**src/rtl/spi_dcd_pkg.sv**
```systemverilog
// Shared definitions for the SPI burst instruction decoder: FSM state
// encoding and header-byte field positions.
package spi_dcd_pkg;

  typedef enum logic [1:0] {
    ST_IDLE  = 2'd0,
    ST_HDR   = 2'd1,
    ST_DATA  = 2'd2,
    ST_DRAIN = 2'd3
  } dcd_state_e;

  localparam int HDR_RW  = 7;
  localparam int HDR_INC = 6;

  // Extract the op/inc pair of a header byte as {is_write, auto_inc}.
  function automatic logic [1:0] hdr_flags(input logic [7:0] hdr);
    return {hdr[HDR_RW], hdr[HDR_INC]};
  endfunction

endpackage

```
**src/rtl/spi_dcd_addr_ctr.sv**
```systemverilog
// Loadable ADDR_W-bit address counter with optional auto-increment.
// On overflow it either wraps to zero or holds at the top address.
module spi_dcd_addr_ctr #(
  parameter int ADDR_W  = 6,
  parameter int WRAP_EN = 1
) (
  input  logic              clk,
  input  logic              rst_n,
  input  logic              load_i,
  input  logic [ADDR_W-1:0] load_val_i,
  input  logic              en_i,
  input  logic              inc_i,
  output logic [ADDR_W-1:0] cnt_o,
  output logic [ADDR_W-1:0] nxt_o
);

  localparam logic [ADDR_W-1:0] ADDR_MAX  = {ADDR_W{1'b1}};
  localparam logic [ADDR_W-1:0] ADDR_ZERO = {ADDR_W{1'b0}};

  logic [ADDR_W-1:0] cnt_q;
  logic [ADDR_W-1:0] cnt_d;
  logic [ADDR_W-1:0] step_s;

  always_comb begin
    step_s = cnt_q;
    if (!inc_i) begin
      step_s = cnt_q;
    end else if (cnt_q != ADDR_MAX) begin
      step_s = cnt_q + ADDR_W'(1);
    end else if (WRAP_EN != 0) begin
      step_s = ADDR_ZERO;
    end else begin
      step_s = ADDR_MAX;
    end
  end

  always_comb begin
    cnt_d = cnt_q;
    if (load_i) begin
      cnt_d = load_val_i;
    end else if (en_i) begin
      cnt_d = step_s;
    end else begin
      cnt_d = cnt_q;
    end
  end

  always_ff @(posedge clk or negedge rst_n) begin
    if (!rst_n) begin
      cnt_q <= ADDR_ZERO;
    end else begin
      cnt_q <= cnt_d;
    end
  end

  assign cnt_o = cnt_q;
  assign nxt_o = step_s;

endmodule

```
**src/rtl/spi_burst_dcd.sv**
```systemverilog
// SPI byte-stream decoder: one header byte then up to MAX_BURST data bytes,
// driving single or auto-incrementing burst accesses into the register bank.
module spi_burst_dcd
  import spi_dcd_pkg::*;
#(
  parameter int ADDR_W    = 6,
  parameter int MAX_BURST = 16,
  parameter int WRAP_EN   = 1
) (
  input  logic              clk,
  input  logic              rst_n,
  input  logic              cs_active,
  input  logic              byte_sync,
  input  logic [7:0]        data_in,
  output logic [7:0]        data_out,
  output logic              read,
  output logic              write,
  output logic [ADDR_W-1:0] addr,
  input  logic [7:0]        data_read,
  output logic [7:0]        data_write,
  output logic              burst_err
);

  localparam int              CNT_W   = $clog2(MAX_BURST + 1);
  localparam logic [CNT_W-1:0] CNT_MAX = CNT_W'(MAX_BURST);

  dcd_state_e        state_q, state_d;
  logic              cs_prev_q;
  logic              op_wr_q, op_wr_d;
  logic              inc_q, inc_d;
  logic [CNT_W-1:0]  cnt_q, cnt_d;
  logic              burst_err_q, burst_err_d;
  logic              read_q, read_d;
  logic              write_q, write_d;
  logic [ADDR_W-1:0] addr_q, addr_d;
  logic [7:0]        data_write_q, data_write_d;

  logic              cs_rise_s;
  logic              ctr_load_s;
  logic              ctr_en_s;
  logic [ADDR_W-1:0] cur_s;
  logic [ADDR_W-1:0] cur_nxt_s;
  logic [1:0]        hdr_flags_s;

  assign cs_rise_s   = cs_active & ~cs_prev_q;
  assign hdr_flags_s = hdr_flags(data_in);

  spi_dcd_addr_ctr #(
    .ADDR_W  (ADDR_W),
    .WRAP_EN (WRAP_EN)
  ) u_addr_ctr (
    .clk        (clk),
    .rst_n      (rst_n),
    .load_i     (ctr_load_s),
    .load_val_i (data_in[ADDR_W-1:0]),
    .en_i       (ctr_en_s),
    .inc_i      (inc_q),
    .cnt_o      (cur_s),
    .nxt_o      (cur_nxt_s)
  );

  always_comb begin
    state_d      = state_q;
    op_wr_d      = op_wr_q;
    inc_d        = inc_q;
    cnt_d        = cnt_q;
    burst_err_d  = burst_err_q;
    read_d       = read_q;
    write_d      = 1'b0;
    addr_d       = addr_q;
    data_write_d = data_write_q;
    ctr_load_s   = 1'b0;
    ctr_en_s     = 1'b0;

    // Frame end wins over any byte arriving in the same cycle.
    if (!cs_active) begin
      state_d = ST_IDLE;
      read_d  = 1'b0;
    end else begin
      case (state_q)
        ST_IDLE: begin
          if (cs_rise_s) begin
            state_d = ST_HDR;
          end else begin
            state_d = ST_IDLE;
          end
        end
        ST_HDR: begin
          if (byte_sync) begin
            op_wr_d     = hdr_flags_s[1];
            inc_d       = hdr_flags_s[0];
            ctr_load_s  = 1'b1;
            cnt_d       = {CNT_W{1'b0}};
            burst_err_d = 1'b0;
            read_d      = ~hdr_flags_s[1];
            if (!hdr_flags_s[1]) begin
              addr_d = data_in[ADDR_W-1:0];
            end else begin
              addr_d = addr_q;
            end
            state_d = ST_DATA;
          end else begin
            state_d = ST_HDR;
          end
        end
        ST_DATA: begin
          if (!byte_sync) begin
            state_d = ST_DATA;
          end else if (cnt_q == CNT_MAX) begin
            state_d     = ST_DRAIN;
            burst_err_d = 1'b1;
            read_d      = 1'b0;
          end else begin
            ctr_en_s = 1'b1;
            cnt_d    = cnt_q + CNT_W'(1);
            // Writes target the current address; reads pre-fetch the next one.
            if (op_wr_q) begin
              write_d      = 1'b1;
              addr_d       = cur_s;
              data_write_d = data_in;
            end else begin
              addr_d = cur_nxt_s;
            end
          end
        end
        ST_DRAIN: begin
          state_d = ST_DRAIN;
        end
        default: begin
          state_d = ST_IDLE;
          read_d  = 1'b0;
        end
      endcase
    end
  end

  // Decoder state and output registers.
  always_ff @(posedge clk or negedge rst_n) begin
    if (!rst_n) begin
      state_q      <= ST_IDLE;
      cs_prev_q    <= 1'b1;
      op_wr_q      <= 1'b0;
      inc_q        <= 1'b0;
      cnt_q        <= {CNT_W{1'b0}};
      burst_err_q  <= 1'b0;
      read_q       <= 1'b0;
      write_q      <= 1'b0;
      addr_q       <= {ADDR_W{1'b0}};
      data_write_q <= 8'h00;
    end else begin
      state_q      <= state_d;
      cs_prev_q    <= cs_active;
      op_wr_q      <= op_wr_d;
      inc_q        <= inc_d;
      cnt_q        <= cnt_d;
      burst_err_q  <= burst_err_d;
      read_q       <= read_d;
      write_q      <= write_d;
      addr_q       <= addr_d;
      data_write_q <= data_write_d;
    end
  end

  assign read       = read_q;
  assign write      = write_q;
  assign addr       = addr_q;
  assign data_write = data_write_q;
  assign burst_err  = burst_err_q;
  assign data_out   = read_q ? data_read : 8'h00;

endmodule

```
**config.mk**
```make
export PLATFORM = asap7
export DESIGN_NAME = spi_burst_dcd
export DESIGN_NICKNAME = d
export VERILOG_FILES = /design/src/rtl/spi_dcd_pkg.sv /design/src/rtl/spi_dcd_addr_ctr.sv /design/src/rtl/spi_burst_dcd.sv
export SDC_FILE = /design/constraint.sdc
export NUM_CORES = 1
export LEC_CHECK = 0
export BUFFER_PORTS_ARGS = -buffer_cell BUFx2_ASAP7_75t_R
export CAP_MARGIN = 20
export CORE_MARGIN = 1
export CORE_UTILIZATION = 40
export CORNER = WC
export CTS_BUF_LIST = BUFx8_ASAP7_75t_R
export DETAILED_ROUTE_END_ITERATION = 8
export GPL_TIMING_DRIVEN = 0
export SLEW_MARGIN = 20
export SYNTH_ARGS = -nofsm -noshare
export SYNTH_HDL_FRONTEND = slang
export SYNTH_SLANG_ARGS = --single-unit
```
**constraint.sdc**
```tcl
# times in ps, capacitances in fF
create_clock -name clk -period 470 [get_ports clk]
set_input_delay 94 -clock clk [delete_from_list [all_inputs] [get_ports clk]]
set_output_delay 94 -clock clk [all_outputs]
set_load 2 [all_outputs]
```
# Yosys cells after proc, flatten, opt, wreduce, memory -nomap -nowiden
# Cells that the tools add are included.
[op_classes] n_addsub=2 multipliers=0 div=0 order_cmp=0 n_eq_ne=15 n_shift=0 n_mux=42 n_bitwise=4 reduce_logical=9
[op_table] cell="$mux 6" n=9
[op_table] cell="$mux 1" n=20
[op_table] cell="$mux 5" n=3
[op_table] cell="$reduce_and 5->1" n=3
[op_table] cell="$pmux 6 s2" n=1
[op_table] cell="$ne 2x2->1 const B" n=5
[op_table] cell="$pmux 5 s2" n=1
[op_table] cell="$ne 3x3->1 const B" n=3
[op_table] cell="$mux 2" n=4
[op_table] cell="$mux 8" n=1
[op_table] cell="$pmux 2 s4" n=1
[op_table] cell="$add 6x1->6 const B" n=1
[op_table] cell="$ne 6x6->1 const B" n=1
[op_table] cell="$reduce_and 6->1" n=1
[op_table] cell="$add 5x1->5 const B" n=1
[op_table] cell="$eq 5x5->1 const B" n=1
[op_table] cell="$eq 2x2->1 const B" n=2
[op_table] cell="$ne 4x4->1 const B" n=1
[op_table] cell="$pmux 1 s2" n=2
[op_table] cell="$reduce_and 4->1" n=1
[op_table] cell="$reduce_bool 2->1" n=2
[op_table] cell="$ne 3x1->1 const B" n=1
[op_table] cell="$not 1->1" n=3
[op_table] cell="$reduce_and 3->1" n=1
[op_table] cell="3 further kinds" n=3
[totals] reg_bits=33 latchBits=0 mem_bits_rw=0 mem_bits_ro=0 inputBits=20 out_inout_bits=25 elab_cells=83 mem_count=0

# Depth between registers and ports, before layout
# Gate-level depths: netlist (run 1).
[depth] depth_word=7 ltp_mapped=7 mapped_depth_nobuf=5

# By module
# Synthesis (run 1) repeated with hierarchy kept, for this count alone.
[hier_totals] hier_cells=217 hier_area_um2=30.531
[modules_own_cells] module="spi_burst_dcd" n_inst=1 cells_per_inst=164 area_each_um2=23.386 seq_area_each_um2=10.235
[modules_own_cells] module="spi_dcd_addr_ctr" n_inst=1 cells_per_inst=53 area_each_um2=7.144 seq_area_each_um2=2.274

# Worst setup path before layout (run 1)
# Ideal clock, no wire load.
[synth_timing] path_type="register -> register" startpoint="register state_q[1]" endpoint="register addr_q[0], in the netlist addr[0]" setup_ps=34.1 arrival_ps=364.5 t_required_ps=435.9 path_slack_ps=71.4 path_stages_with_launch=7 n_path_buf=1 synth_period_minus_slack_ps=398.6 path_cell_list="DFFASRHQNx1 INVx2 NAND2x1 AO32x1 BUFx2 NOR2x2 OA21x2"
[synth_via] elab_chain_cells=3 elab_cells_between_ends=9 classes_between="eq/ne: 6; mux: 1; reduce/logical: 2"
[synth_lines] item="start: declaration" line="spi_burst_dcd.sv:27" rtl="dcd_state_e state_q, state_d;"
[synth_lines] item="start signal: assignment" line="spi_burst_dcd.sv:151" rtl="state_q <= state_d;"
[synth_lines] item="$eq 2x1->1 or $eq 2x2->1 (tied branches)" line="spi_burst_dcd.sv:80" rtl="case (state_q)"
[synth_lines] item="$ne 2x2->1 (no source line) or $reduce_bool 2->1 (tied branches)"
[synth_lines] item="$reduce_and 6->1 (no source line)"
[synth_lines] item="end signal: assignment" line="spi_burst_dcd.sv:148" rtl="addr_q <= {ADDR_W{1'b0}};"
[synth_lines] item="end signal: assignment" line="spi_burst_dcd.sv:159" rtl="addr_q <= addr_d;"
[synth_lines] item="end: declaration" line="spi_burst_dcd.sv:35" rtl="logic [ADDR_W-1:0] addr_q, addr_d;"
# Parallel ways exist; a longest one is shown, timed or not.
# A chain may end at the register's enable or synchronous reset.

# Worst setup path after layout (run 1)
[layout_timing] startpoint="register state_q[1]" endpoint="register addr_q[3], in the netlist addr[3]"
# Same word-level chain as after synthesis.

==> flow_summary.yaml, run 1 <==
timing:
  fmax_ghz: 2.31
  finalHoldWorstSlack_ps: 42.8
  worst_slack_ps: 36.4
  finalSetupViolations: 0
  hold_viol: 0
  maxSlewViolCount: 0
  min_period_ps: 434
  slew_headroom_pct: 31.2
  finalCritPeriodShare_pct: 92.3
  skew_ps: 2.84
  rsz0062_at_grt: "no"
  tightestPinTransition_ps: 220
  totalNegativeSetupSlack_ps: 0
placement:
  dp_slack_ps: 32.9
  portBuffers: 44
  place.gp.congestion: 0.507
  post-dp-hpwl_um: 419
routing:
  avgRoutedWirePerCell_um: 1.56
  drt_iter0_drc: 74
  drc_errors: 0
  ant_nets: 0
  wl_m2_um: 225
  via_per_inst: 5.98
  firstDrtPassIters: 3
  wl_m3_um: 254
  routed_wl_um: 547
  vias: 2099
  m4_length_um: 34
power:
  power_uw: 232
  p_int_uw: 157
  combPwrFrac_pct: 34.7
  switching_share_pct: 32.4
  power_leakage_uw: 0.355
  powerDensity_mw_per_mm2: 6620
  p_seq_share_pct: 41.4
  peakVddDrop_mv: 1.61
  p_switching_uw: 75.3
  power_frac_clock_pct: 23.9
logic_synthesis:
  synth_ff_type: "DFFASRHQNx1"
  synth_common_cells: "INVx1 (36), DFFASRHQNx1 (33), AO21x1 (26), AND2x2 (19)"
  ys_seq_area_share_pct: 45.2
  async_flop_share_pct: 100
  syn_inst: 208
  yosys.area.top_type: "DFFASRHQNx1"
  synth.top_cell.area_share_pct: 45.2
  yosys_register_bits: 33
  yosysWarnings: 1
  avgSynthCellArea_um2: 0.133
  ys_types: 32
  yosys-top-cells-area: "DFFASRHQNx1 (45%), AO21x1 (8.2%), AND2x2 (6.0%), INVx1 (5.7%), OA21x2 (4.4%)"
  synth_area_um2: 27.7
  synth.most_common_cell: "INVx1"
setup_path:
  endpoint: "addr[3]$_DFFE_PN0P_"
  crit_start: "state_q[1]$_DFFE_PN0P_"
  critPathRequiredTime_ps: 507
  reg2regPathDepth: 6
  start_kind: "flop"
  setup.worst_path.class: "flop to flop"
  r2r_end: "addr[3]$_DFFE_PN0P_"
  reg2reg_from: "state_q[1]$_DFFE_PN0P_"
  cp_data_arrival_time_ps: 470
  rrSetupSlack_ps: 36
  critical_path.max_fanout: 10
  end_kind: "flop"
global_route:
  grt_util_all_layers_pct: 6.45
  grt_pass1_vias: 1966
  grt-ovfl-total: 0
  grt_max_degree: 34
  grt_pass1_wl_um: 900
clocking:
  cts-buffers-inserted: 5
  cts.repair.resized: 0
  htreeDepth: 2
  clockBufferDepth: 2
  clk_latency_ps: 66
  hold_buffers: 0
  ctsRootBufferMaster: "BUFx8"
  cts_tree: "done"
  post-cts-setup-buffers: 0
  cts.sink_count: 33
  path_clk_slew_ps: 21
finish:
  area_growth_pct: 26.9
  num_antenna_cells: 0
  layout-drive-gt1-share_pct: 34.7
  fill_cells: 374
  nets: 311
  final_util_pct: 52.5
floorplan:
  io_pins: 45
  die_width_um: 10.3
  std_cell_rows: 30
  core_um2: 66.9
  die_area_um2: 106
  initial_core_util_pct: 41.4
  die_h_um: 10.3
status:
  status: "complete, no violations"
worst_hold_path:
  hold_depth: 1
  hp-class: "primary input to flop"
flow_run:
  cap_violations: 0
==> state kept, by name (all words and copies together), names as in the netlist <==
register          count
data_write            8
addr                  6
u_addr_ctr.cnt_o      6
cnt_q                 5
state_q               2
burst_err             1
cs_prev_q             1
inc_q                 1
op_wr_q               1
read                  1
write                 1
==> power by group through the flow <==
stage               combinational, uW  sequential [uW]  clock, uW
floorplan                        59.8             95.0          0
global placement                 80.9             97.2          0
detailed placement               81.4             97.5          0
CTS                              81.6             96.3       56.7
global route                     85.7             97.8       58.8
finish                           80.7             96.2       55.6
==> how the worst min path moves through the flow <==
stage / slack (ps) / from / end
2_1_floorplan: 51 / rst_n / cs_prev_q$_DFF_PN1_
3_3_place_gp: 103 / burst_err$_DFFE_PN0P_ / burst_err$_DFFE_PN0P_
3_5_place_dp: 105 / burst_err$_DFFE_PN0P_ / burst_err$_DFFE_PN0P_
4_1_cts: 42 / cs_active / cs_prev_q$_DFF_PN1_
5_1_grt: 41 / cs_active / cs_prev_q$_DFF_PN1_
6_report: 43 / cs_active / cs_prev_q$_DFF_PN1_
==> logic make-up (layout without fill, tap and decap cells) <==
logic type             Yosys count  after routing  synth area share, %
AND/OR/NAND/NOR                 71             71                 24.3
AO/OA/AOI/OAI                   56             56                 20.5
buffers and inverters           44             95                 8.00
flip-flops                      33             33                 45.2
XOR/XNOR                         3              3                 1.84
other                            1             33                0.158
==> worst max-delay path, stage by stage, from the launching register on <==
cell	delay (ps)
DFFASRHQNx1	122
INVx2	44
NAND2x1	51
AO32x1	65
BUFx2	45
NOR2x2	34
OA21x2	40
==> layer usage <==
layer  GRT usage, %  up-vias  share of wire [%]
M7                0        -                  0
M6                0        0                  0
M5             3.12        0                5.9
M4             2.02       43                6.2
M3             12.0       96                 46
M2             14.5     1130                 41
M1                -      830                  -
==> metrics by stage <==
step	std cells	area, um^2
after floorplan	240	29.1
after global placement	344	34.0
after detailed placement	344	34.0
after CTS	351	35.1
after global routing	351	35.1
final	351	35.1
==> area by class of cell <==
cell class / instances / area, um^2 / share of cell area, %
multi-input combinational: 130 / 12.9 / 36.8
sequential: 33 / 12.5 / 35.6
timing repair buffer: 44 / 3.21 / 9.13
inverter: 39 / 1.76 / 5.02
tap: 60 / 1.75 / 4.98
tie: 33 / 1.44 / 4.11
clock buffer: 6 / 1.05 / 2.99
buffer: 5 / 0.452 / 1.29
clock inverter: 1 / 0.0437 / 0.124
==> placed cells by master, fill, tap and decap left out, types with 6 or more instances in the layout <==
cell type	n
BUFx8	6
AND3x1	7
AO21x1	26
TIEHIx1	33
AO32x1	7
INVx1	37
DFFASRHQNx1	33
OR3x1	8
OA21x2	12
BUFx2	45
NOR2x1	12
AND2x2	19
NAND2x1	9
(Power assumes the default switching activity.)
==> run 2: changes to the inputs <==
--- a/config.mk
+++ b/config.mk
@@ -12,7 +12,6 @@
 export CORNER = WC
 export CTS_BUF_LIST = BUFx8_ASAP7_75t_R
 export DETAILED_ROUTE_END_ITERATION = 8
-export GPL_TIMING_DRIVEN = 0
 export SLEW_MARGIN = 20
 export SYNTH_ARGS = -nofsm -noshare
 export SYNTH_HDL_FRONTEND = slang
==> run 2 against run 1 <==
Flip-flop and latch count unchanged; cell area increased by 0.58%; critical path depth decreased by 2; wire length increased by 0.37%; cell count rose by 1.4%; non-clock buffer count increased by 4; combinational power up 6.8%; first-iteration DRC count shrank 14%; maximum frequency grew 4.2%; sequential share of layout area fell by 0.21 points; critical endpoint is now data_write[0]$_DFFE_PN0P_.
==> flow_summary.yaml, run 2 (same netlist as run 1, synthesis figures left out) <==
routing:
  drc_errors: 0
  m4_length_um: 30
  drt_iter0_drc: 64
  wl_m2_um: 224
  wl_m3_um: 261
  avgRoutedWirePerCell_um: 1.54
  firstDrtPassIters: 4
  via_per_inst: 5.96
  vias: 2122
  ant_nets: 0
  routed_wl_um: 549
finish:
  final_cell_mix: "BUFx2 (52), INVx1 (36), DFFASRHQNx1 (33), TIEHIx1 (33), AO21x1 (26)"
  fill_cells: 399
  layout-drive-gt1-share_pct: 36.1
  final_cell_area_um2: 35.3
  nets: 315
  area_growth_pct: 27.6
  largest_reg_flops: 8
  layout_commonest_cell: "BUFx2"
  num_antenna_cells: 0
clocking:
  post-cts-setup-buffers: 0
  path_clk_slew_ps: 23
  cts.repair.resized: 0
  clk_latency_ps: 68
  clockBufferDepth: 2
  cts-buffers-inserted: 5
  hold_buffers: 0
  cts.sink_count: 33
  ctsRootBufferMaster: "BUFx8"
  cts_tree: "done"
  htreeDepth: 2
placement:
  portBuffers: 44
  place.gp.congestion: 0.516
  post-dp-hpwl_um: 426
  place_area_um2: 34.3
power:
  p_int_uw: 155
  switching_share_pct: 33.6
  combPwrFrac_pct: 36.9
  powerDensity_mw_per_mm2: 6610
  p_seq_share_pct: 39.9
  power_leakage_uw: 0.352
  p_switching_uw: 78.4
  peakVddDrop_mv: 1.88
  power_frac_clock_pct: 23.2
setup_path:
  reg2reg_from: "state_q[1]$_DFFE_PN0P_"
  setup.worst_path.class: "flop to flop"
  cp.buffers_inverters: 1
  crit_start: "state_q[1]$_DFFE_PN0P_"
  worst-path-stages: 4
  r2r_end: "data_write[0]$_DFFE_PN0P_"
  cpMaxStageDelayCell: "DFFASRHQNx1"
  path_delay_family: "simple AND/OR/NAND/NOR gates"
  rrSetupSlack_ps: 54
  critPathMaxStageDelay_ps: 128
  crit_chain: "INVx2 > AND2x2 > AND5x2 > OA21x2"
  start_kind: "flop"
  critical_path.max_fanout: 16
  end_kind: "flop"
  critPathRequiredTime_ps: 508
  cp_data_arrival_time_ps: 454
  endpoint: "data_write[0]$_DFFE_PN0P_"
  reg2regPathDepth: 4
global_route:
  grt_pass1_wl_um: 872
  grt-ovfl-total: 0
  grt_pass1_vias: 1918
  grt_util_all_layers_pct: 6.28
  grt_max_degree: 19
timing:
  tightestPinTransition_ps: 148
  maxSlewViolCount: 0
  slew_headroom_pct: 53.9
  hold_viol: 0
  skew_ps: 3.77
  fmax_ghz: 2.40
  finalSetupViolations: 0
  finalHoldWorstSlack_ps: 41.2
  min_period_ps: 416
  totalNegativeSetupSlack_ps: 0
  rsz0062_at_grt: "no"
  finalCritPeriodShare_pct: 88.5
floorplan:
  die_area_um2: 106
  std_cell_rows: 30
  initial_core_util_pct: 41.4
  core_um2: 66.9
  die_width_um: 10.3
  io_pins: 45
  die_h_um: 10.3
flow_run:
  cap_violations: 0
status:
  status: "complete, no violations"
worst_hold_path:
  hp-class: "primary input to asynchronous set/reset pin"
[run 2: cell count changes in the layout (fill, tap and decap cells not counted), sizes merged]
cell / change
INV: +2
BUF: +3
[run 2: worst reg2reg max path: stages (launching register included)]
cell,delay (ps)
DFFASRHQNx1,128
INVx2,45
AND2x2,51
AND5x2,108
OA21x2,56
[run 2: routing by layer]
layer	global-route usage [%]	up-vias	share of wire [%]
M1	-	838	-
M2	14.2	1147	41
M3	11.8	95	48
M4	1.65	42	5.5
M5	3.23	0	6.0
M6	0	0	0
M7	0	-	0
[run 2: worst min-delay path by stage]
stage	endpoint	start	cells past startpoint	slack, ps
6_report	write$_DFF_PN0_	rst_n	1	41
5_1_grt	cs_prev_q$_DFF_PN1_	cs_active	1	42
4_1_cts	cs_prev_q$_DFF_PN1_	cs_active	1	40
3_5_place_dp	burst_err$_DFFE_PN0P_	burst_err$_DFFE_PN0P_	2	104
3_3_place_gp	burst_err$_DFFE_PN0P_	burst_err$_DFFE_PN0P_	2	103
2_1_floorplan	cs_prev_q$_DFF_PN1_	rst_n	0	51
[run 2: area by class of cell]
class | count | area, um^2 | area share [%]
multi-input combinational | 130 | 12.9 | 36.6
sequential | 33 | 12.5 | 35.4
timing repair buffer | 53 | 3.88 | 11.0
inverter | 39 | 1.76 | 4.99
tap | 60 | 1.75 | 4.95
tie | 33 | 1.44 | 4.08
clock buffer | 5 | 0.875 | 2.48
clock inverter | 3 | 0.204 | 0.578
[run 2: metrics by stage]
step | instances | util (%) | total power (uW) | worst slack [ps]
floorplan | 240 | - | 155 | 71.4
global placement | 348 | 51.2 | 181 | 46.5
detailed placement | 348 | 51.2 | 181 | 39.1
CTS | 356 | 52.8 | 236 | 55.7
global route | 356 | 52.8 | 242 | 40.0
finish | 356 | 52.8 | 234 | 53.8
[run 2: power by group through the flow]
stage | clock network [uW] | registers [uW] | logic [uW]
final | 54.2 | 93.1 | 86.2
after global routing | 56.6 | 94.7 | 91.2
after global placement | 0 | 94.5 | 86.6
after floorplan | 0 | 95.0 | 59.8
after CTS | 55.1 | 93.4 | 87.1
after detailed placement | 0 | 94.4 | 87.0
==> run 3: changes to the inputs <==
--- a/config.mk
+++ b/config.mk
@@ -5,12 +5,12 @@
 export SDC_FILE = /design/constraint.sdc
 export NUM_CORES = 1
 export LEC_CHECK = 0
-export BUFFER_PORTS_ARGS = -buffer_cell BUFx2_ASAP7_75t_R
+export BUFFER_PORTS_ARGS = -buffer_cell BUFx4_ASAP7_75t_R
 export CAP_MARGIN = 20
 export CORE_MARGIN = 1
 export CORE_UTILIZATION = 40
 export CORNER = WC
-export CTS_BUF_LIST = BUFx8_ASAP7_75t_R
+export CTS_BUF_LIST = BUFx8_ASAP7_75t_R BUFx16f_ASAP7_75t_R
 export DETAILED_ROUTE_END_ITERATION = 8
 export SLEW_MARGIN = 20
 export SYNTH_ARGS = -nofsm -noshare
==> run 3 against run 2 <==
Via count rose by 1.3%; die area is the same; global-route usage grew 0.35 points; wire length grew 4.7%; combinational power up 9.0%; sequential power rose by 1%; first-iteration DRC count increased by 45%; sequential share of layout area is 1.1 points lower; non-clock buffer count down 3.
==> flow_summary.yaml, run 3 (same netlist as run 1, synthesis figures left out) <==
clocking:
  htreeDepth: 2
  hold_buffers: 0
  cts.sink_count: 33
  ctsRootBufferMaster: "BUFx8"
  cts.repair.resized: 0
  path_clk_slew_ps: 22
  clockBufferDepth: 2
  post-cts-setup-buffers: 0
  cts-buffers-inserted: 5
  cts_tree: "done"
  clk_latency_ps: 67
timing:
  min_period_ps: 421
  rsz0062_at_grt: "no"
  finalCritPeriodShare_pct: 89.6
  finalHoldWorstSlack_ps: 46.5
  tightestPinTransition_ps: 150
  hold_viol: 0
  fmax_ghz: 2.37
  totalNegativeSetupSlack_ps: 0
  slew_headroom_pct: 53.2
  maxSlewViolCount: 0
  finalSetupViolations: 0
  skew_ps: 3.07
  worst_slack_ps: 48.8
worst_hold_path:
  hp-class: "primary input to asynchronous set/reset pin"
floorplan:
  core_um2: 66.9
  die_h_um: 10.3
  std_cell_rows: 30
  die_width_um: 10.3
  die_area_um2: 106
  initial_core_util_pct: 41.4
  io_pins: 45
setup_path:
  rrSetupSlack_ps: 49
  critical_path.max_fanout: 15
  cp_data_arrival_time_ps: 460
  reg2regPathDepth: 5
  cpMaxStageDelayCell: "DFFASRHQNx1"
  path_delay_family: "simple AND/OR/NAND/NOR gates"
  start_kind: "flop"
  setup.worst_path.class: "flop to flop"
  crit_chain: "INVx2 > OR3x1 > NOR2x1 > AO32x1 > AO21x1"
  critPathRequiredTime_ps: 509
  worst-path-stages: 5
  cp.buffers_inverters: 1
  end_kind: "flop"
  critPathMaxStageDelay_ps: 119
power:
  power_uw: 247
  peakVddDrop_mv: 1.57
  power_leakage_uw: 0.393
  powerDensity_mw_per_mm2: 6760
finish:
  final_cell_mix: "BUFx4 (44), INVx1 (37), DFFASRHQNx1 (33), TIEHIx1 (33), AO21x1 (26)"
  num_antenna_cells: 0
  layout_commonest_cell: "BUFx4"
  fill_cells: 385
  final_cell_area_um2: 36.5
  nets: 312
  area_growth_pct: 31.8
  largest_reg_flops: 8
  layout-drive-gt1-share_pct: 35.2
global_route:
  use_m2_pct: 16.0
  grt_max_degree: 34
  top_usage_layer: "M2"
  grtUsagem4_pct: 1.72
  grt-ovfl-total: 0
  grt_util_all_layers_pct: 6.63
  grt_pass1_wl_um: 913
  use_m3_pct: 11.6
  grt_pass1_vias: 1909
placement:
  place.gp.congestion: 0.506
  place_area_um2: 35.3
  portBuffers: 44
  dp_slack_ps: 43.1
  post-dp-hpwl_um: 425
routing:
  routed_wl_um: 575
  via_per_inst: 6.09
  vias: 2150
  drt_iter0_drc: 93
  drc_errors: 0
  ant_nets: 0
  avgRoutedWirePerCell_um: 1.63
  firstDrtPassIters: 3
status:
  status: "complete, no violations"
flow_run:
  cap_violations: 0
## run 3: cell types whose count changed in the layout (fill, tap and decap cells not counted), sizes merged
cell | previous run | this run
BUF | 58 | 56
INV | 42 | 41
## run 3: worst paths after layout
kind | start | end
max in group asynchronous | rst_n | cs_prev_q$_DFF_PN1_
min in group clk | cs_active | cs_prev_q$_DFF_PN1_
min reg2reg | addr[1]$_DFFE_PN0P_ | addr[1]$_DFFE_PN0P_
max reg2reg | state_q[0]$_DFFE_PN0P_ | u_addr_ctr.cnt_o[3]$_DFFE_PN0P_
max | state_q[0]$_DFFE_PN0P_ | u_addr_ctr.cnt_o[3]$_DFFE_PN0P_
min | rst_n | write$_DFF_PN0_
## run 3: area by class of cell
class | count | area, um^2 | share of cell area, %
repair buffers | 50 | 4.93 | 13.5
clock buffers | 6 | 1.05 | 2.88
clock inverters | 2 | 0.117 | 0.320
well taps | 60 | 1.75 | 4.80
multi-input cells | 130 | 12.9 | 35.4
flip-flops and latches | 33 | 12.5 | 34.3
tie cells | 33 | 1.44 | 3.96
inverters | 39 | 1.76 | 4.84
## run 3: metrics by stage
stage / cells / utilization (%)
after detailed placement: 345 / 52.8
after global placement: 345 / 52.8
final: 353 / 54.5
after CTS: 353 / 54.5
after floorplan: 240 / -
after global routing: 353 / 54.5
## run 3: worst register-to-register path: cells and delay by family, from the launching register on
kind                   cells  stage delay, ps
AO/OA/AOI/OAI              2              86
buffers and inverters      1              34
flip-flops                 1             119
AND/OR/NAND/NOR            2             154
## run 3: metal layers
| metal | up-vias | wire length [um] |
|---|---|---|
| M1 | 833 | - |
| M3 | 107 | 262 |
| M4 | 43 | 33 |
| M6 | 0 | 0 |
| M5 | 0 | 35 |
| M7 | - | 0 |
| M2 | 1167 | 243 |
## run 3: where the power goes
| group | leakage (uW) | internal [uW] | switching (uW) |
|---|---|---|---|
| registers | 0.0775 | 80.8 | 13.1 |
| logic | 0.294 | 52.1 | 41.6 |
| clock network | 0.0212 | 34.8 | 23.9 |
